<file path="config.mk">
export PLATFORM = ihp-sg13g2
export DESIGN_NAME = rv32i_mc_control
export DESIGN_NICKNAME = d
export VERILOG_FILES = /design/src/rtl/rv32i_pkg.sv /design/src/rtl/rv32i_decoder.sv /design/src/rtl/rv32i_mc_control.sv
export SDC_FILE = /design/constraint.sdc
export NUM_CORES = 1
export LEC_CHECK = 0
export ABC_AREA = 1
export ABC_CLOCK_PERIOD_IN_PS = 1450
export BUFFER_PORTS_ARGS = -buffer_cell sg13g2_buf_1
export CAP_MARGIN = 20
export CORE_MARGIN = 22
export CORE_UTILIZATION = 54
export CTS_CLUSTER_DIAMETER = 120
export CTS_CLUSTER_SIZE = 6
export DETAILED_ROUTE_END_ITERATION = 10
export HOLD_SLACK_MARGIN = 0.03
export PLACE_DENSITY_LB_ADDON = 0.3
export SYNTH_ARGS = -nofsm -noshare
export SYNTH_HDL_FRONTEND = slang
export SYNTH_SLANG_ARGS = --single-unit
</file>
<file path="constraint.sdc">
create_clock -name clk -period 1.45 [get_ports clk]
set_clock_uncertainty 0.05 [all_clocks]
set_input_delay 0 -clock clk [delete_from_list [all_inputs] [get_ports clk]]
set_output_delay 0 -clock clk [all_outputs]
set_load 0.01 [all_outputs]
</file>
<file path="src/rtl/rv32i_pkg.sv">
// rtl/rv32i_pkg.sv - shared opcodes, control encodings, FSM states and control bundle type
package rv32i_pkg;

  localparam logic [6:0] OP_R      = 7'b0110011;
  localparam logic [6:0] OP_I      = 7'b0010011;
  localparam logic [6:0] OP_LOAD   = 7'b0000011;
  localparam logic [6:0] OP_STORE  = 7'b0100011;
  localparam logic [6:0] OP_BRANCH = 7'b1100011;
  localparam logic [6:0] OP_JAL    = 7'b1101111;
  localparam logic [6:0] OP_JALR   = 7'b1100111;
  localparam logic [6:0] OP_LUI    = 7'b0110111;
  localparam logic [6:0] OP_AUIPC  = 7'b0010111;

  localparam logic [3:0] ALU_ADD   = 4'b0000;
  localparam logic [3:0] ALU_PASSB = 4'b1001;

  localparam logic [2:0] IMM_I = 3'b000;
  localparam logic [2:0] IMM_S = 3'b001;
  localparam logic [2:0] IMM_U = 3'b010;
  localparam logic [2:0] IMM_B = 3'b101;
  localparam logic [2:0] IMM_J = 3'b110;

  localparam logic [4:0] BR_NONE = 5'b00000;
  localparam logic [4:0] BR_JUMP = 5'b10000;

  localparam logic [1:0] WB_ALU = 2'b00;
  localparam logic [1:0] WB_DM  = 2'b01;
  localparam logic [1:0] WB_PC4 = 2'b10;

  localparam logic [1:0] CAUSE_NONE    = 2'b00;
  localparam logic [1:0] CAUSE_ILLEGAL = 2'b01;
  localparam logic [1:0] CAUSE_IMEM    = 2'b10;
  localparam logic [1:0] CAUSE_DMEM    = 2'b11;

  typedef enum logic [2:0] {FETCH, DECODE, EXEC, MEM, WB, TRAP} state_t;

  // Instruction class picks the FSM path taken after EXEC.
  typedef enum logic [2:0] {CL_NOP, CL_WB, CL_BRANCH, CL_LOAD, CL_STORE} cls_t;

  typedef struct packed {
    cls_t       cls;
    logic       alu_a_src;
    logic       alu_b_src;
    logic [2:0] imm_src;
    logic [3:0] alu_op;
    logic [4:0] br_op;
    logic [2:0] dm_ctrl;
    logic [1:0] ru_data_wr_src;
  } ctrl_t;

  localparam ctrl_t CTRL_NOP = '0;

endpackage

</file>
<file path="src/rtl/rv32i_decoder.sv">
// rtl/rv32i_decoder.sv - combinational RV32I decode of one instruction into a control bundle
module rv32i_decoder
  import rv32i_pkg::*;
(
  input  logic [31:0] instr,
  output ctrl_t       ctrl,
  output logic        illegal
);

  logic [6:0] opcode;
  logic [6:0] funct7;
  logic [2:0] funct3;
  logic       unused_fields;

  assign opcode = instr[6:0];
  assign funct3 = instr[14:12];
  assign funct7 = instr[31:25];
  assign unused_fields = ^{instr[24:15], instr[11:7]};

  always_comb begin
    ctrl    = CTRL_NOP;
    illegal = 1'b0;
    case (opcode)
      OP_R: begin
        ctrl.cls    = CL_WB;
        ctrl.alu_op = {instr[30], funct3};
        if (funct7 != 7'b0000000 &&
            !(funct7 == 7'b0100000 && (funct3 == 3'b000 || funct3 == 3'b101)))
          illegal = 1'b1;
      end
      OP_I: begin
        ctrl.cls       = CL_WB;
        ctrl.alu_b_src = 1'b1;
        ctrl.imm_src   = IMM_I;
        ctrl.alu_op    = {funct3 == 3'b101 && instr[30], funct3};
      end
      OP_LOAD: begin
        ctrl.cls            = CL_LOAD;
        ctrl.alu_b_src      = 1'b1;
        ctrl.imm_src        = IMM_I;
        ctrl.alu_op         = ALU_ADD;
        ctrl.dm_ctrl        = funct3;
        ctrl.ru_data_wr_src = WB_DM;
        illegal = (funct3 == 3'b011) || (funct3 == 3'b110) || (funct3 == 3'b111);
      end
      OP_STORE: begin
        ctrl.cls       = CL_STORE;
        ctrl.alu_b_src = 1'b1;
        ctrl.imm_src   = IMM_S;
        ctrl.alu_op    = ALU_ADD;
        ctrl.dm_ctrl   = funct3;
        illegal        = funct3 > 3'b010;
      end
      OP_BRANCH: begin
        // ALU forms the PC-relative target; the branch unit does the compare.
        ctrl.cls       = CL_BRANCH;
        ctrl.alu_a_src = 1'b1;
        ctrl.alu_b_src = 1'b1;
        ctrl.imm_src   = IMM_B;
        ctrl.alu_op    = ALU_ADD;
        ctrl.br_op     = {2'b01, funct3};
        illegal        = (funct3 == 3'b010) || (funct3 == 3'b011);
      end
      OP_JAL: begin
        ctrl.cls            = CL_WB;
        ctrl.alu_a_src      = 1'b1;
        ctrl.alu_b_src      = 1'b1;
        ctrl.imm_src        = IMM_J;
        ctrl.alu_op         = ALU_ADD;
        ctrl.br_op          = BR_JUMP;
        ctrl.ru_data_wr_src = WB_PC4;
      end
      OP_JALR: begin
        ctrl.cls            = CL_WB;
        ctrl.alu_b_src      = 1'b1;
        ctrl.imm_src        = IMM_I;
        ctrl.alu_op         = ALU_ADD;
        ctrl.br_op          = BR_JUMP;
        ctrl.ru_data_wr_src = WB_PC4;
      end
      OP_LUI: begin
        ctrl.cls       = CL_WB;
        ctrl.alu_b_src = 1'b1;
        ctrl.imm_src   = IMM_U;
        ctrl.alu_op    = ALU_PASSB;
      end
      OP_AUIPC: begin
        ctrl.cls       = CL_WB;
        ctrl.alu_a_src = 1'b1;
        ctrl.alu_b_src = 1'b1;
        ctrl.imm_src   = IMM_U;
        ctrl.alu_op    = ALU_ADD;
      end
      default: illegal = 1'b1;
    endcase
  end

endmodule

</file>
<file path="src/rtl/rv32i_mc_control.sv">
// rtl/rv32i_mc_control.sv - multi-cycle RV32I control FSM with memory handshakes and trap
module rv32i_mc_control
  import rv32i_pkg::*;
#(
  parameter int MEM_TIMEOUT  = 15,
  parameter bit TRAP_ILLEGAL = 1'b1
) (
  input  logic        clk,
  input  logic        rst,
  input  logic [31:0] instr,
  output logic        imem_req,
  input  logic        imem_ready,
  output logic        dmem_req,
  input  logic        dmem_ready,
  input  logic        br_taken,
  output logic        IRWr,
  output logic        PCWr,
  output logic        RUWr,
  output logic        ALUASrc,
  output logic        ALUBSrc,
  output logic        DMWr,
  output logic [1:0]  RUDataWrSrc,
  output logic [2:0]  ImmSrc,
  output logic [2:0]  DMCtrl,
  output logic [3:0]  ALUOp,
  output logic [4:0]  BrOp,
  output logic        trap,
  output logic [1:0]  trap_cause,
  output logic [2:0]  state_o
);

  localparam int CW = (MEM_TIMEOUT > 0) ? $clog2(MEM_TIMEOUT + 1) : 1;

  state_t        state, state_n;
  logic [1:0]    cause, cause_n;
  logic [31:0]   ir;
  ctrl_t         ctrl, dec;
  logic          dec_illegal;
  logic [CW-1:0] wait_cnt;
  logic          waiting, timeout;
  logic          unused_br;

  // br_taken steers the datapath PC mux directly; the FSM pulses PCWr either way.
  assign unused_br = br_taken;

  rv32i_decoder u_decoder (
    .instr   (ir),
    .ctrl    (dec),
    .illegal (dec_illegal)
  );

  assign waiting = (state == FETCH && !imem_ready) || (state == MEM && !dmem_ready);
  // Ready in the same cycle the count saturates wins, since waiting is then low.
  assign timeout = (MEM_TIMEOUT != 0) && waiting && (wait_cnt == CW'(MEM_TIMEOUT));

  always_ff @(posedge clk) begin
    if (rst) begin
      state    <= FETCH;
      cause    <= CAUSE_NONE;
      ir       <= '0;
      ctrl     <= CTRL_NOP;
      wait_cnt <= '0;
    end else begin
      state <= state_n;
      cause <= cause_n;
      if (IRWr) ir <= instr;
      if (state == DECODE) ctrl <= dec_illegal ? CTRL_NOP : dec;
      if (waiting && !timeout) wait_cnt <= wait_cnt + 1'b1;
      else                     wait_cnt <= '0;
    end
  end

  always_comb begin
    state_n  = state;
    cause_n  = cause;
    imem_req = 1'b0;
    dmem_req = 1'b0;
    IRWr     = 1'b0;
    PCWr     = 1'b0;
    RUWr     = 1'b0;
    DMWr     = 1'b0;
    case (state)
      FETCH: begin
        imem_req = 1'b1;
        if (imem_ready) begin
          IRWr    = 1'b1;
          state_n = DECODE;
        end else if (timeout) begin
          state_n = TRAP;
          cause_n = CAUSE_IMEM;
        end
      end
      DECODE: begin
        if (dec_illegal && TRAP_ILLEGAL) begin
          state_n = TRAP;
          cause_n = CAUSE_ILLEGAL;
        end else begin
          state_n = EXEC;
        end
      end
      EXEC: begin
        case (ctrl.cls)
          CL_BRANCH, CL_NOP: begin
            PCWr    = 1'b1;
            state_n = FETCH;
          end
          CL_LOAD, CL_STORE: state_n = MEM;
          default:           state_n = WB;
        endcase
      end
      MEM: begin
        dmem_req = 1'b1;
        DMWr     = (ctrl.cls == CL_STORE);
        if (dmem_ready) begin
          PCWr    = (ctrl.cls == CL_STORE);
          state_n = (ctrl.cls == CL_STORE) ? FETCH : WB;
        end else if (timeout) begin
          state_n = TRAP;
          cause_n = CAUSE_DMEM;
        end
      end
      WB: begin
        RUWr    = 1'b1;
        PCWr    = 1'b1;
        state_n = FETCH;
      end
      TRAP:    state_n = TRAP;
      default: state_n = FETCH;
    endcase
    // Holding everything low while rst is high stops any half-finished access leaking out.
    if (rst) begin
      imem_req = 1'b0;
      dmem_req = 1'b0;
      IRWr     = 1'b0;
      PCWr     = 1'b0;
      RUWr     = 1'b0;
      DMWr     = 1'b0;
    end
  end

  assign ALUASrc     = !rst && ctrl.alu_a_src;
  assign ALUBSrc     = !rst && ctrl.alu_b_src;
  assign ImmSrc      = rst ? 3'b000 : ctrl.imm_src;
  assign ALUOp       = rst ? 4'b0000 : ctrl.alu_op;
  assign BrOp        = rst ? BR_NONE : ctrl.br_op;
  assign DMCtrl      = rst ? 3'b000 : ctrl.dm_ctrl;
  assign RUDataWrSrc = rst ? WB_ALU : ctrl.ru_data_wr_src;
  assign trap        = !rst && (state == TRAP);
  assign trap_cause  = rst ? CAUSE_NONE : cause;
  assign state_o     = rst ? FETCH : state;

endmodule

</file>
<file path="ihp-sg13g2_excerpts/config.mk">
# From ihp-sg13g2/config.mk (excerpt)
# A value set with ?= is a default, which the design's own settings replace.
export DONT_USE_CELLS += \
sg13g2_lgcp_1 \
sg13g2_sighold \
sg13g2_slgcp_1 \
sg13g2_dfrbp_2
export MIN_ROUTING_LAYER    ?= Metal2
export MAX_ROUTING_LAYER    ?= Metal5
</file>
<file path="ihp-sg13g2_excerpts/tech.lef">
# From ihp-sg13g2/lef/sg13g2_tech.lef (excerpt)
LAYER Metal2
  TYPE ROUTING ;
  DIRECTION VERTICAL ;
  PITCH 0.48 ;
  WIDTH 0.20 ;
END Metal2
LAYER Metal3
  TYPE ROUTING ;
  DIRECTION HORIZONTAL ;
  PITCH 0.42 ;
  WIDTH 0.20 ;
END Metal3
LAYER Metal4
  TYPE ROUTING ;
  DIRECTION VERTICAL ;
  PITCH 0.48 ;
  WIDTH 0.20 ;
END Metal4
LAYER Metal5
  TYPE ROUTING ;
  DIRECTION HORIZONTAL ;
  PITCH 0.42 ;
  WIDTH 0.20 ;
END Metal5
# From ihp-sg13g2/lef/sg13g2_stdcell.lef (excerpt)
SITE CoreSite
  CLASS CORE ;
  SIZE 0.48 BY 3.78 ;
END CoreSite
</file>
<file path="ihp-sg13g2_excerpts/setRC.tcl">
# From ihp-sg13g2/setRC.tcl (excerpt)
# Resistance in kohm and capacitance in pF, per um of wire. Final timing uses extracted values instead.
set_layer_rc -layer Metal2 -resistance 2.53519E-03 -capacitance 1.69121E-04
set_layer_rc -layer Metal3 -resistance 1.54329E-03 -capacitance 1.82832E-04
set_layer_rc -layer Metal4 -resistance 6.31424E-04 -capacitance 1.66454E-04
set_layer_rc -layer Metal5 -resistance 6.84051E-04 -capacitance 8.57431E-05
set_wire_rc -signal -resistance 2.07259E-03 -capacitance 1.73072E-04
set_wire_rc -clock -resistance 2.48603E-03 -capacitance 1.44812E-04
</file>
<file path="ihp-sg13g2_excerpts/cells.lib">
/* An excerpt, not the whole library; the values are those that the flow read. Cells: for some kinds
   of gate, the type with the most total area after synthesis (run 1). Some cells of the worst setup
   path after layout (run 1) are included. Delay tables are given for some arcs of that path.
   Everything else is left out. */
/* ihp-sg13g2/lib/sg13g2_stdcell_typ_1p20V_25C.lib */
library (sg13g2_stdcell_typ_1p20V_25C) {
  delay_model : table_lookup;
  capacitive_load_unit (1,pf);
  leakage_power_unit : "1pW";
  time_unit : "1ns";
  voltage_unit : "1V";
  input_threshold_pct_fall : 50;
  input_threshold_pct_rise : 50;
  nom_temperature : 25;
  nom_voltage : 1.2;
  output_threshold_pct_fall : 50;
  output_threshold_pct_rise : 50;
  slew_lower_threshold_pct_fall : 20;
  slew_lower_threshold_pct_rise : 20;
  slew_upper_threshold_pct_fall : 80;
  slew_upper_threshold_pct_rise : 80;
  operating_conditions (sg13g2_stdcell_typ_1p20V_25C) {
    process : 1;
    temperature : 25;
    voltage : 1.2;
  }
  lu_table_template (TIMING_DELAY_7x7ds1) {
    variable_1 : input_net_transition;
    variable_2 : total_output_net_capacitance;
  }
  cell (sg13g2_dfrbpq_1) {
    area : 48.9888;
    cell_leakage_power : 510.516;
    pin (Q) {
      direction : "output";
      function : "IQ";
    }
    pin (CLK) {
      direction : "input";
      capacitance : 0.00276968;
    }
    pin (D) {
      direction : "input";
      capacitance : 0.00141962;
    }
    pin (RESET_B) {
      direction : "input";
      capacitance : 0.00508666;
    }
    ff (IQ,IQN) {
      clear : "RESET_B'";
      clocked_on : "CLK";
      next_state : "D";
    }
  }
  cell (sg13g2_inv_1) {
    area : 5.4432;
    cell_leakage_power : 63.0032;
    pin (Y) {
      direction : "output";
      function : "!(A)";
    }
    pin (A) {
      direction : "input";
      capacitance : 0.00286745;
    }
  }
  cell (sg13g2_nand2_1) {
    area : 7.2576;
    cell_leakage_power : 81.2456;
    pin (Y) {
      direction : "output";
      function : "!(A*B)";
    }
    pin (A) {
      direction : "input";
      capacitance : 0.00288593;
    }
    pin (B) {
      direction : "input";
      capacitance : 0.00297812;
    }
  }
  cell (sg13g2_nand2_2) {
    area : 10.8864;
    pin (Y) {
      direction : "output";
      function : "!(A*B)";
      timing () {
        related_pin : "A";
        timing_sense : negative_unate;
        timing_type : combinational;
        cell_rise (TIMING_DELAY_7x7ds1) {
          index_1 ("0.0186, 0.0966, 0.174, 0.3294, 0.6408, 1.263, 2.5074");
          index_2 ("0.001, 0.0468, 0.078, 0.1296, 0.216, 0.36, 0.6");
          values ( \
            "0.0204448, 0.0866931, 0.130066, 0.201709, 0.321519, 0.521535, 0.854174", \
            "0.0389719, 0.129352, 0.17423, 0.246253, 0.366263, 0.566894, 0.898911", \
            "0.0479238, 0.162963, 0.213153, 0.287989, 0.408361, 0.608127, 0.94122", \
            "0.0586559, 0.215349, 0.278572, 0.365618, 0.493871, 0.696396, 1.0294", \
            "0.0700427, 0.290943, 0.376267, 0.490198, 0.644725, 0.866484, 1.20814", \
            "0.0791267, 0.387389, 0.510154, 0.665455, 0.870482, 1.14542, 1.53377", \
            "0.0791996, 0.503868, 0.678895, 0.90381, 1.19155, 1.56492, 2.05927" \
          );
        }
      }
    }
    pin (A) {
      direction : "input";
      capacitance : 0.00559162;
    }
    pin (B) {
      direction : "input";
      capacitance : 0.00571313;
    }
  }
  cell (sg13g2_nor2_1) {
    area : 7.2576;
    cell_leakage_power : 82.9235;
    pin (Y) {
      direction : "output";
      function : "!(A+B)";
    }
    pin (A) {
      direction : "input";
      capacitance : 0.00304068;
    }
    pin (B) {
      direction : "input";
      capacitance : 0.00291906;
    }
  }
  cell (sg13g2_nor2_2) {
    area : 10.8864;
    pin (Y) {
      direction : "output";
      function : "!(A+B)";
      timing () {
        related_pin : "B";
        timing_sense : negative_unate;
        timing_type : combinational;
        cell_fall (TIMING_DELAY_7x7ds1) {
          index_1 ("0.0186, 0.0966, 0.174, 0.3294, 0.6408, 1.263, 2.5074");
          index_2 ("0.001, 0.0234, 0.039, 0.0648, 0.108, 0.18, 0.3");
          values ( \
            "0.0197571, 0.0476104, 0.0650549, 0.0937577, 0.141823, 0.221673, 0.354802", \
            "0.0386333, 0.0870498, 0.10944, 0.141944, 0.191559, 0.271936, 0.405015", \
            "0.0485818, 0.112864, 0.141504, 0.180362, 0.23623, 0.320312, 0.454285", \
            "0.060578, 0.150354, 0.188545, 0.239802, 0.308881, 0.40617, 0.549165", \
            "0.0757694, 0.202549, 0.257308, 0.327136, 0.420615, 0.5438, 0.714947", \
            "0.0931214, 0.270547, 0.349765, 0.451501, 0.580804, 0.751288, 0.973879", \
            "0.108972, 0.352664, 0.46555, 0.612956, 0.803258, 1.04346, 1.35258" \
          );
        }
      }
    }
    pin (A) {
      direction : "input";
      capacitance : 0.00580332;
    }
    pin (B) {
      direction : "input";
      capacitance : 0.00560432;
    }
  }
  cell (sg13g2_o21ai_1) {
    area : 9.072;
    cell_leakage_power : 126.64;
    pin (Y) {
      direction : "output";
      function : "!((A1+A2)*B1)";
    }
    pin (A1) {
      direction : "input";
      capacitance : 0.00337155;
    }
    pin (A2) {
      direction : "input";
      capacitance : 0.0033406;
    }
    pin (B1) {
      direction : "input";
      capacitance : 0.00320963;
    }
  }
}
</file>
## Word-level counts from Yosys, hierarchy flattened

Cells that the tools add are included.

- Register bits: 63
- Bits of input ports: 37
- Output and inout bits: 31
- Logic and storage cells: 125

- Add/sub/neg operators: 1
- Magnitude comparators: 1
- Eq/ne operators: 29
- Muxes and demuxes: 45
- Bitwise operators: 1
- Reduce and logical (&&, ||, !) cells: 36

Operators with widths:

| kind | count |
|---|---|
| $eq A7 B6 Y1 const B | 4 |
| $mux W3 | 9 |
| $mux W22 | 1 |
| $eq A7 B7 Y1 const B | 3 |
| $pmux W4 S5 | 1 |
| $eq A3 B2 Y1 const B | 6 |
| $eq A3 B3 Y1 const B | 6 |
| $mux W1 | 16 |
| $pmux W3 S5 | 1 |
| $eq A7 B5 Y1 const B | 2 |
| $mux W2 | 7 |
| $pmux W3 S4 | 1 |
| $pmux W4 S3 | 1 |
| $reduce_or A2 Y1 | 6 |
| $logic_and A1 B1 Y1 | 10 |
| $ne A2 B2 Y1 const B | 5 |
| $pmux W5 S2 | 1 |
| $logic_not A3 Y1 | 3 |
| $eq A7 B2 Y1 const B | 1 |
| $reduce_bool A7 Y1 | 1 |
| $pmux W2 S3 | 1 |
| $pmux W3 S2 | 1 |
| $reduce_and A6 Y1 | 1 |
| $reduce_or A3 Y1 | 2 |
| other kinds (15) | 23 |

## Longest topological paths before layout

Gate-level depths: netlist (run 1).

- Word-level depth: 9
- Depth in mapped cells: 13
- Depth with buffers taken out: 13

## Hierarchy

A second synthesis (run 1) with hierarchy kept.

- Cell total of the unflattened synthesis: 403
- Area, all modules: 5984.9 sq um

Modules (own cells, without submodules):

| module | times used | cells an instance | area an instance (sq um) | seq. area each (sq um) |
|---|---|---|---|---|
| rv32i_mc_control | 1 | 328 | 5342.6 | 3086.3 |
| rv32i_decoder | 1 | 75 | 642.3 | 0.0 |

## Worst setup path after synthesis (run 1)

No wires, ideal clock.

- Kind: register to register
- From: register ir[5]
- To: register cause[1]
- Library setup time: 118 ps
- Arrival time: 896 ps
- Data required time: 1282 ps
- Slack: 386 ps
- Stages on the path, launching flop included: 12
- Buffers on the path: 0
- Period minus slack after synthesis: 1064 ps
- Cell sequence: dfrbpq_1 inv_2 nor2_2 nand3_1 nor2b_1 nand2_1 nand2_1 nor2_2 nand2_2 nand2_2 a21oi_1 nor2b_1

- Word-level cells in the longest chain between the ends: 5
- Elaborated cells on any way between the ends: 13
- Classes of those cells: eq/ne: 10; mux: 1; reduce/logical: 2

Ends and longest elaborated chain:

| item | line | text |
|---|---|---|
| start, declared | rv32i_mc_control.sv:36 | `logic [31:0] ir;` |
| start signal, assigned | rv32i_mc_control.sv:66 | `if (IRWr) ir <= instr;` |
| $eq A7 B5 Y1, or another cell as far along | rv32i_decoder.sv:23 | `case (opcode)` |
| $reduce_or A5 Y1 (no source line) | - |  |
| $pmux W1 S5 * | rv32i_decoder.sv:23 |  |
| $ne A2 B2 Y1 (no source line) * | - |  |
| $reduce_and A6 Y1 (no source line) * | - |  |
| end signal, assigned | rv32i_mc_control.sv:65 | `cause <= cause_n;` |
| end, declared | rv32i_mc_control.sv:35 | `logic [1:0] cause, cause_n;` |

Every way passes the cells marked *; elsewhere a longest branch is shown, timed or not.
A chain may end at the register's enable or synchronous reset.

## Worst setup path after layout (run 1)

- From: register ir[5]
- To: register state[0]

- Word-level cells in the longest chain between the ends: 5
- Elaborated cells on any way between the ends: 13
- Classes of those cells: eq/ne: 9; mux: 3; reduce/logical: 1

Ends and longest elaborated chain:

| item | line | text |
|---|---|---|
| $eq A7 B5 Y1, or another cell as far along | rv32i_decoder.sv:23 |  |
| $reduce_or A5 Y1 (no source line) | - |  |
| $pmux W1 S5 * | rv32i_decoder.sv:23 |  |
| $mux W3 * | rv32i_mc_control.sv:94 | `if (dec_illegal && TRAP_ILLEGAL) begin` |
| $pmux W3 S5 * | rv32i_mc_control.sv:82 | `case (state)` |
| end signal, assigned | rv32i_mc_control.sv:64 | `state <= state_n;` |
| end, declared | rv32i_mc_control.sv:34 | `state_t state, state_n;` |

Marked as above.

## The excerpt's cells in the synthesized netlist (run 1)

Cells by type:

| library cell | count | area (sq um) |
|---|---|---|
| dfrbpq_1 | 47 | 2302.5 |
| nand2_1 | 59 | 428.2 |
| nor2_1 | 37 | 268.5 |
| o21ai_1 | 28 | 254.0 |
| inv_1 | 37 | 201.4 |
| nand2_2 | 10 | 108.9 |
| nor2_2 | 10 | 108.9 |
| types not in the excerpt (20) | 117 | 1099.3 |
| all cells | 345 | 4771.7 |

## Slew, load and delay along the final worst setup path (run 1)

With extracted wires. A load is pins plus wire; the timer also models wire resistance, so a delay can differ from the table's value at that load.

- Kind: register to register
- Clock arrival at the launching flip-flop: 0.2225 ns

Arc by arc:

| library cell | arc | edge in and out | wire delay to the input (ns) | input transition (ns) | fanout | load capacitance (pF) | cell delay (ns) | output arrival (ns) |
|---|---|---|---|---|---|---|---|---|
| dfrbpq_1 | CLK->Q | rise->rise | 0.0000 | 0.0406 | 6 | 0.0292 | 0.2481 | 0.4706 |
| inv_2 | A->Y | rise->fall | 0.0002 | 0.1238 | 3 | 0.0168 | 0.0690 | 0.5398 |
| nor2_2 | B->Y | fall->rise | 0.0001 | 0.0490 | 3 | 0.0113 | 0.0728 | 0.6127 |
| nand3_1 | B->Y | rise->fall | 0.0000 | 0.0692 | 4 | 0.0192 | 0.1847 | 0.7975 |
| nor2b_1 | A->Y | fall->rise | 0.0001 | 0.1781 | 1 | 0.0055 | 0.1047 | 0.9023 |
| nand2_1 | B->Y | rise->fall | 0.0001 | 0.0873 | 1 | 0.0038 | 0.0696 | 0.9719 |
| nand2_1 | A->Y | fall->rise | 0.0000 | 0.0400 | 1 | 0.0061 | 0.0446 | 1.0165 |
| nor2_2 | B->Y | rise->fall | 0.0000 | 0.0552 | 2 | 0.0103 | 0.0441 | 1.0606 |
| nand2_2 | A->Y | fall->rise | 0.0001 | 0.0353 | 3 | 0.0251 | 0.0619 | 1.1226 |
| nand2_2 | A->Y | rise->fall | 0.0001 | 0.0720 | 4 | 0.0217 | 0.0938 | 1.2164 |
| a21oi_1 | A1->Y | fall->rise | 0.0001 | 0.0836 | 1 | 0.0072 | 0.1066 | 1.3231 |

- Arrival time: 1.3232 ns
- Data required time: 1.4923 ns
- Slack: 0.1691 ns

==> flow_summary.json, run 1 <==
{
  "seqCellArea_um2": 2300,
  "power.net_switching_mw": 0.694,
  "clk_latency_ns": 0.23,
  "timing.setup.tns_ns": 0,
  "dr_total_vias": 2419,
  "grt_pass1_wl_um": 14600,
  "slew_headroom": 0.905,
  "grtUsageTotal": 0.0668,
  "timing.hold.ws_ns": 0.0646,
  "fin_util": 0.700,
  "dp_hpwl_um": 7240,
  "rows": 24,
  "drt-initial-drc-count": 137,
  "io_pins": 68,
  "ys_warn_count": 1,
  "drc": 0,
  "synth_seq_cells": 47,
  "drive_gt1_frac": 0.0901,
  "reg2reg_depth": 10,
  "die_w_um": 138,
  "clock_sinks": 47,
  "area_growth_pct": 24.6,
  "clkTransAtPathRegs_ns": 0.05,
  "ys.flop_type": "dfrbpq_1",
  "cts-htree-levels": 3,
  "peakVddDrop_uv": 5740,
  "wire_per_inst_um": 18.7,
  "drtPass1Iterations": 4,
  "grt_max_degree": 9,
  "stdcell_count": 477,
  "portBuffers": 51,
  "finalWirelength_um": 8940,
  "path_class": "register to register",
  "power_frac_clock": 0.160,
  "multi_input_area_um2": 2070,
  "drv_fanout": 0,
  "placedInstanceArea_um2": 5520,
  "via_per_inst": 5.07,
  "tightest_slew_ns": 0.238,
  "tritoncts": "done",
  "maxCapViolCount": 0,
  "hold_depth": 4,
  "yosys-top-cells-area": "dfrbpq_1, nand2_1, nor2_1, o21ai_1, nand3_1",
  "synth_top_area_frac": 0.483,
  "grt-ovfl-total": 0,
  "globalplace.congestion": 0.511,
  "root_buffer": "buf_4",
  "p_per_area_nw_per_um2": 519,
  "dp.cells": 449,
  "core-area_um2": 8490,
  "yosysMostFrequentCell": "nand2_1",
  "ant_nets": 0,
  "finalMaxSlewViolations": 0,
  "syn_area_um2": 4770,
  "die_area_um2": 19000,
  "syn_area_per_cell_um2": 13.8,
  "clock_path_buffers": 2,
  "required_ns": 1.49,
  "taps": 0,
  "switching_share": 0.225,
  "start_kind": "register",
  "synth_largest_area_cell": "dfrbpq_1",
  "pwr-share-seq": 0.649,
  "r2r_slack_ns": 0.17,
  "initial_core_util": 0.562,
  "antenna_cells": 0,
  "grt_pass1_vias": 2432,
  "antenna_found_initial": 0,
  "critPathCaptureType": "register",
  "fin_area_um2": 5950,
  "cp_max_fo": 6,
  "period_minus_slack_ns": 1.28,
  "outcome": "completed",
  "synthTopCellsByCount": "nand2_1, dfrbpq_1, inv_1, nor2_1, o21ai_1",
  "cts_made_buffers": 9,
  "fin_nets": 515,
  "hold_path.class": "input port to register",
  "critPathArrivalTime_ns": 1.32,
  "fin_crit_sh": 0.883,
  "fillers": 438,
  "final-hold-violation-count": 0,
  "rsz0062_at_grt": "no",
  "p_comb_frac": 0.191,
  "die_y_um": 138,
  "syn_inst": 345,
  "max_freq_ghz": 0.781,
  "ys_types": 27,
  "postCtsSetupBuffers": 0,
  "setup-violations-final": 0,
  "p_int_mw": 2.39,
  "leakagePower_nw": 183,
  "ys_seq_area_frac": 0.483
}
state kept, by name (all words and copies together) (netlist names):
register / flops
ctrl: 21
state: 3
cause: 2
ir: 17
wait_cnt: 4
kinds of logic after synthesis:
kind of cell / after synthesis / share of synthesized area
AND/OR/NAND/NOR: 182 / 0.321
flip-flops: 47 / 0.483
other: 1 / 0.00152
buffers and inverters: 58 / 0.0818
AO/OA/AOI/OAI: 57 / 0.113
cell type report:
type | instances | area share
sequential | 47 | 0.387
multi-input combinational | 239 | 0.348
timing repair buffer | 88 | 0.137
tie | 47 | 0.0574
inverter | 46 | 0.0467
clock buffer | 9 | 0.0220
clock inverter | 1 | 0.000915
cell usage in the layout (no fill, tap or decap):
cell type,instances
dlygate4sd3_1,18
nor2_1,37
inv_1,38
and2_1,1
tiehi,47
dfrbpq_1,47
a21oi_1,21
buf_1,68
a22oi_1,5
nor3_2,1
nor3_1,8
nand2_1,59
nor2b_1,25
nand3_1,25
inv_2,6
nor2_2,10
inv_4,3
o21ai_1,28
nand2b_1,1
buf_4,11
nor4_1,1
a21o_1,2
nand2_2,10
nand4_1,2
nor2b_2,2
a221oi_1,1
through the flow:
stage / power (mW) / setup WS (ns)
floorplan: 2.41 / 0.386
global placement: 2.56 / 0.202
detailed placement: 2.58 / 0.181
CTS: 3.10 / 0.173
global route: 3.22 / 0.0239
finish: 3.08 / 0.169
worst paths after layout:
kind	endpoint	startpoint
worst min register to register	wait_cnt[0]	wait_cnt[0]
worst min-delay path	state[2]	dmem_ready
worst max register to register	state[0]	ir[5]
worst max-delay path	state[0]	ir[5]
power groups by stage:
stage                     Sequential [mW]  Clock (mW)  Combinational [mW]
final                                2.00       0.495               0.589
after global routing                 2.01       0.556               0.657
after CTS                            2.00       0.513               0.586
after detailed placement             2.02           0               0.555
after global placement               2.02           0               0.537
after floorplan                      2.01           0               0.405
worst max-delay path: stages, from the launching register on:
cell      delay (ns)
dfrbpq_1        0.25
inv_2           0.07
nor2_2          0.07
nand3_1         0.18
nor2b_1         0.10
nand2_1         0.07
nand2_1         0.04
nor2_2          0.04
nand2_2         0.06
nand2_2         0.09
a21oi_1         0.11
metal layers:
layer / GRT usage / vias up / wire, um
Metal1: - / 1352 / -
Metal2: 0.179 / 1018 / 5050
Metal3: 0.0979 / 49 / 3680
Metal4: 0.000730 / 0 / 205
Metal5: 0 / - / 0
what timing repair did:
action                                 in CTS  in global routing
endpoints found under the hold margin      17                  0
resized for setup                           0                  0
hold buffers                               18                  0
Power figures use the tool's default switching activity.
==> inputs of run 2 (changes only) <==
ABC_AREA = unset   (was 1)
CORE_UTILIZATION = 55   (was 54)
==> run 2 against run 1 <==
Maximum frequency is 5.7% lower; cell count is 5.5% lower; non-clock buffer count is 10 higher; total power is 14% lower; via count is 2.9% higher; area after synthesis is 3.3% higher; global-route usage is 0.42 points higher; critical path depth is 4 lower; combinational power is 49% lower; first-iteration DRC count is 48% higher; final area is 2.0% higher; routed wire length is 8.4% higher.
==> flow_summary.json, run 2 <==
{
  "io_pins": 68,
  "antenna_found_initial": 0,
  "top_layer_used": "Metal5",
  "clock_sinks": 47,
  "synth_mux_area_frac": 0.0625,
  "seqCellArea_um2": 2300,
  "layout_common_cells": "buf_1, dfrbpq_1, tiehi",
  "grt-ovfl-total": 0,
  "clkTransAtPathRegs_ns": 0.05,
  "final_common_cell": "buf_1",
  "synth_seq_cells": 47,
  "die_w_um": 139,
  "critPathArrivalTime_ns": 1.41,
  "wl_metal4_um": 204,
  "period_minus_slack_ns": 1.36,
  "dr_total_vias": 2489,
  "tritoncts": "done",
  "hold_path.class": "input port to register",
  "via_per_inst": 5.52,
  "p_per_area_nw_per_um2": 440,
  "outcome": "completed",
  "path_class": "register to register",
  "rows": 24,
  "timing.setup.tns_ns": 0,
  "ant_nets": 0,
  "final-hold-violation-count": 0,
  "fin_nets": 489,
  "grtUsageTotal": 0.0710,
  "wire_per_inst_um": 21.5,
  "synth_comb_area_leader": "simple AND/OR/NAND/NOR gates",
  "area_growth_pct": 23.0,
  "start_kind": "register",
  "slew_headroom": 0.903,
  "synthTopCellsByCount": "dfrbpq_1, nand2_1, nor2b_1",
  "maxCapViolCount": 0,
  "finalMaxSlewViolations": 0,
  "synth_compound_area_frac": 0.0997,
  "reg.largest.list": "ctrl x21, ir x17, wait_cnt x4",
  "drt-initial-drc-count": 203,
  "die_area_um2": 19200,
  "crit_path_end": "ctrl[13]",
  "clk_latency_ns": 0.24,
  "grt_pass1_wl_um": 15400,
  "die_y_um": 139,
  "largest_reg_flops": 21,
  "cts_made_buffers": 9,
  "cp_max_fo": 7,
  "root_buffer": "buf_4",
  "hold_buffers": 18,
  "globalplace.congestion": 0.514,
  "yosys-top-cells-area": "dfrbpq_1, mux2_1, nor2b_1, nand2_1, nor2_1",
  "grt_max_degree": 9,
  "multi_input_area_um2": 2330,
  "clock_path_buffers": 2,
  "synth_top_area_frac": 0.467,
  "initial_core_util": 0.575,
  "top_register": "ctrl",
  "drive_gt1_frac": 0.0310,
  "peakVddDrop_uv": 4230,
  "fin_crit_sh": 0.936,
  "antenna_cells": 0,
  "yosysMostFrequentCell": "dfrbpq_1",
  "wl_metal3_um": 4100,
  "portBuffers": 51,
  "drtPass1Iterations": 4,
  "synth_xor_area_frac": 0.0118,
  "leakagePower_nw": 184,
  "ys_warn_count": 1,
  "wl_metal2_um": 5370,
  "drv_fanout": 0,
  "syn_area_um2": 4930,
  "setup-violations-final": 0,
  "max_freq_ghz": 0.737,
  "synth-simple-area-share": 0.299,
  "cts_resized": 0,
  "syn_inst": 316,
  "required_ns": 1.50,
  "syn_area_per_cell_um2": 15.6,
  "ys_seq_area_frac": 0.467,
  "critPathCaptureType": "register",
  "ys.flop_type": "dfrbpq_1",
  "core-area_um2": 8580,
  "ys_types": 34,
  "startpoint": "ir[2]",
  "r2r_slack_ns": 0.09,
  "grt_pass1_vias": 2541,
  "finalPower_mw": 2.67,
  "reg2reg_depth": 6,
  "rsz0062_at_grt": "no",
  "taps": 0,
  "cts-htree-levels": 3,
  "reg2reg_to": "ctrl[13]",
  "synth_largest_area_cell": "dfrbpq_1",
  "fillers": 419,
  "dp_hpwl_um": 7700,
  "postCtsSetupBuffers": 0,
  "finalWirelength_um": 9690,
  "rr_startpoint": "ir[2]",
  "drc": 0,
  "tightest_slew_ns": 0.243
}
run 2: cell count changes after synthesis, moves of 10 or more:
cell / previous run / this run
nand2_1: 59 / 36
nand3_1: 25 / 13
a21oi_1: 21 / 11
inv_1: 37 / 14
mux2_1: 0 / 17
run 2: logic make-up (layout without fill, tap and decap cells):
group | after synthesis | count (layout)
and+or+nand+nor | 166 | 166
AOI/OAI and AO/OA | 48 | 48
DFF | 47 | 47
buffers and inverters | 33 | 122
muxes | 17 | 17
xor gates and xnor gates | 4 | 4
other | 1 | 47
run 2: area by class of cell:
cell class / count / area share
multi-input cells: 235 / 0.385
flip-flops and latches: 47 / 0.380
repair buffers: 98 / 0.145
tie cells: 47 / 0.0563
clock buffers: 9 / 0.0215
inverters: 14 / 0.0126
clock inverters: 1 / 0.000898
run 2: how the worst min path moves through the flow:
stage | startpoint | to | cells after the start | slack, ns
global route | imem_ready | ir[3] | 3 | 0.07
global placement | instr[30] | ir[30] | 3 | 0.13
detailed placement | instr[30] | ir[30] | 3 | 0.13
finish | imem_ready | ir[3] | 3 | 0.07
CTS | imem_ready | ir[3] | 3 | 0.06
floorplan | rst | imem_req | 1 | -0.006
run 2: routing by layer:
| layer | track usage | up-vias |
|---|---|---|
| Metal1 | - | 1344 |
| Metal2 | 0.192 | 1095 |
| Metal3 | 0.103 | 48 |
| Metal4 | 0 | 2 |
| Metal5 | 0 | - |
run 2: worst max-delay path, stage by stage, from the launching register on:
cell,delay [ns]
dfrbpq_1,0.25
or2_1,0.19
nor4_1,0.09
a221oi_1,0.19
nand3_1,0.23
buf_1,0.13
o21ai_1,0.08
run 2: power breakdown:
part,total (mW),switching [mW],internal [mW]
registers,1.86,0.0357,1.82
logic,0.300,0.160,0.140
clock network,0.512,0.281,0.230
run 2: metrics by stage:
| step | util | area [um^2] | hold slack, ns | setup WS, ns | instances |
|---|---|---|---|---|---|
| 3_3_place_gp | 0.657 | 5630 | 0.128 | 0.196 | 423 |
| 3_5_place_dp | 0.657 | 5630 | 0.126 | 0.153 | 423 |
| 6_report | 0.707 | 6060 | 0.0701 | 0.0922 | 451 |
| 5_1_grt | 0.707 | 6060 | 0.0731 | 0.0125 | 451 |
| 4_1_cts | 0.707 | 6060 | 0.0613 | 0.128 | 451 |
| 2_1_floorplan | - | 5270 | -0.00619 | 0.311 | 362 |
==> inputs of run 3 (changes only) <==
BUFFER_PORTS_ARGS = unset   (was -buffer_cell sg13g2_buf_1)
CORE_UTILIZATION = 62   (was 55)
DONT_BUFFER_PORTS = 1   (was unset)
==> run 3 against run 2 <==
Register-to-register slack got worse by 0.04 ns; total power decreased by 0.11%; flip-flop and latch count stayed put; worst hold slack got worse by 0.048 ns; clock power is 1% lower; maximum frequency shrank 2.6%; critical endpoint is now ir[12].
==> flow_summary.json, run 3 (synthesis results as in run 2) <==
{
  "clock_sinks": 47,
  "place_ws_ns": 0.100,
  "placedInstanceArea_um2": 5210,
  "maxCapViolCount": 0,
  "ant_nets": 0,
  "antenna_cells": 0,
  "wl_metal2_um": 5290,
  "critPathArrivalTime_ns": 1.45,
  "switching_share": 0.176,
  "clk_latency_ns": 0.23,
  "max_stage_delay_ns": 0.39,
  "top_register": "ctrl",
  "clock_path_buffers": 2,
  "antenna_found_initial": 0,
  "fin_crit_sh": 0.961,
  "root_buffer": "buf_4",
  "required_ns": 1.51,
  "leakagePower_nw": 143,
  "layout_common_cells": "dfrbpq_1, tiehi, nand2_1",
  "crit_buf_inv": 1,
  "clkTransAtPathRegs_ns": 0.04,
  "period_minus_slack_ns": 1.39,
  "cts-htree-levels": 3,
  "initial_core_util": 0.639,
  "rows": 23,
  "setup_slack_ns": 0.0559,
  "max_freq_ghz": 0.717,
  "outcome": "completed",
  "grt_max_degree": 40,
  "critPathCaptureType": "register",
  "finalMaxSlewViolations": 0,
  "drc": 0,
  "via_per_inst": 5.76,
  "wl_metal4_um": 269,
  "die_area_um2": 17700,
  "p_int_mw": 2.19,
  "fin_nets": 452,
  "drv_fanout": 0,
  "dr_total_vias": 2383,
  "cts_made_buffers": 9,
  "fin_util": 0.772,
  "fin_area_um2": 5960,
  "stdcell_count": 414,
  "tightest_slew_ns": 0.303,
  "globalplace.congestion": 0.497,
  "area_growth_pct": 20.9,
  "core-area_um2": 7720,
  "taps": 0,
  "final-hold-violation-count": 0,
  "wl_metal3_um": 4200,
  "timing.hold.ws_ns": 0.0222,
  "largest_reg_flops": 21,
  "grt-ovfl-total": 0,
  "wire_per_inst_um": 23.6,
  "die_w_um": 133,
  "start_kind": "register",
  "die_y_um": 133,
  "dp_hpwl_um": 6900,
  "hold_path.class": "input port to output pin",
  "drt-initial-drc-count": 167,
  "grtUsageTotal": 0.0751,
  "peakVddDrop_uv": 4660,
  "path_class": "register to register",
  "cp_slowest_cell": "dlygate4sd3_1",
  "cp_cell_sequence": "nor4_1 > nand2_2 > mux2_1 > dlygate4sd3_1",
  "finalWirelength_um": 9760,
  "io_pins": 68,
  "drtPass1Iterations": 4,
  "portBuffers": 0,
  "finalPower_mw": 2.66,
  "power_frac_clock": 0.190,
  "power.net_switching_mw": 0.470,
  "tritoncts": "done",
  "reg.largest.list": "ctrl x21, ir x17, wait_cnt x4",
  "timing.setup.tns_ns": 0,
  "grt_pass1_vias": 2381,
  "drive_gt1_frac": 0.0531,
  "p_per_area_nw_per_um2": 447,
  "grt_pass1_wl_um": 15000,
  "rsz0062_at_grt": "yes",
  "setup-violations-final": 0,
  "cp_max_fo": 8,
  "p_comb_frac": 0.115,
  "critPathTopFamily": "simple AND/OR/NAND/NOR gates",
  "dp.cells": 363,
  "slew_headroom": 0.879,
  "pwr-share-seq": 0.695,
  "fillers": 336
}
-- run 3: cell types whose count changed in the layout (fill, tap and decap cells not counted), sizes merged --
cell and delta:
buf -50, dlygate4sd3 +13
-- run 3: per-layer routing --
| layer | vias up | part of all wire | GRT usage |
|---|---|---|---|
| Metal5 | - | 0.00072 | 0 |
| Metal4 | 2 | 0.028 | 0 |
| Metal3 | 60 | 0.43 | 0.117 |
| Metal2 | 1053 | 0.54 | 0.193 |
| Metal1 | 1268 | - | - |
-- run 3: cell type report --
cell class / count / area [um^2] / area share
Clock buffer: 9 / 131 / 0.0219
Clock inverter: 1 / 5.44 / 0.000913
Inverter: 14 / 76.2 / 0.0128
Multi-Input combinational cell: 235 / 2360 / 0.396
Sequential cell: 47 / 2300 / 0.386
Tie cell: 47 / 341 / 0.0572
Timing Repair Buffer: 61 / 742 / 0.125
-- run 3: repair_timing --
item	in CTS	in global routing
resized for setup	0	5
setup buffers	0	3
hold endpoints to repair	53	0
setup endpoints to repair	0	9
hold buffers	31	0
-- run 3: power groups by stage --
stage	combinational [mW]	clock (mW)	sequential, mW
2_1_floorplan	0.216	0	1.86
3_3_place_gp	0.231	0	1.87
3_5_place_dp	0.236	0	1.87
4_1_cts	0.291	0.520	1.85
5_1_grt	0.335	0.562	1.85
6_report	0.307	0.507	1.85
-- run 3: path summary, 6_finish.rpt --
kind,from,endpoint,slack (ns),cells past startpoint
min reg2reg,ctrl[2],ctrl[2],0.25,2
max,state[2],ir[12],0.06,4
min,rst,RUDataWrSrc[1],0.02,1
max reg2reg,state[2],ir[12],0.06,4
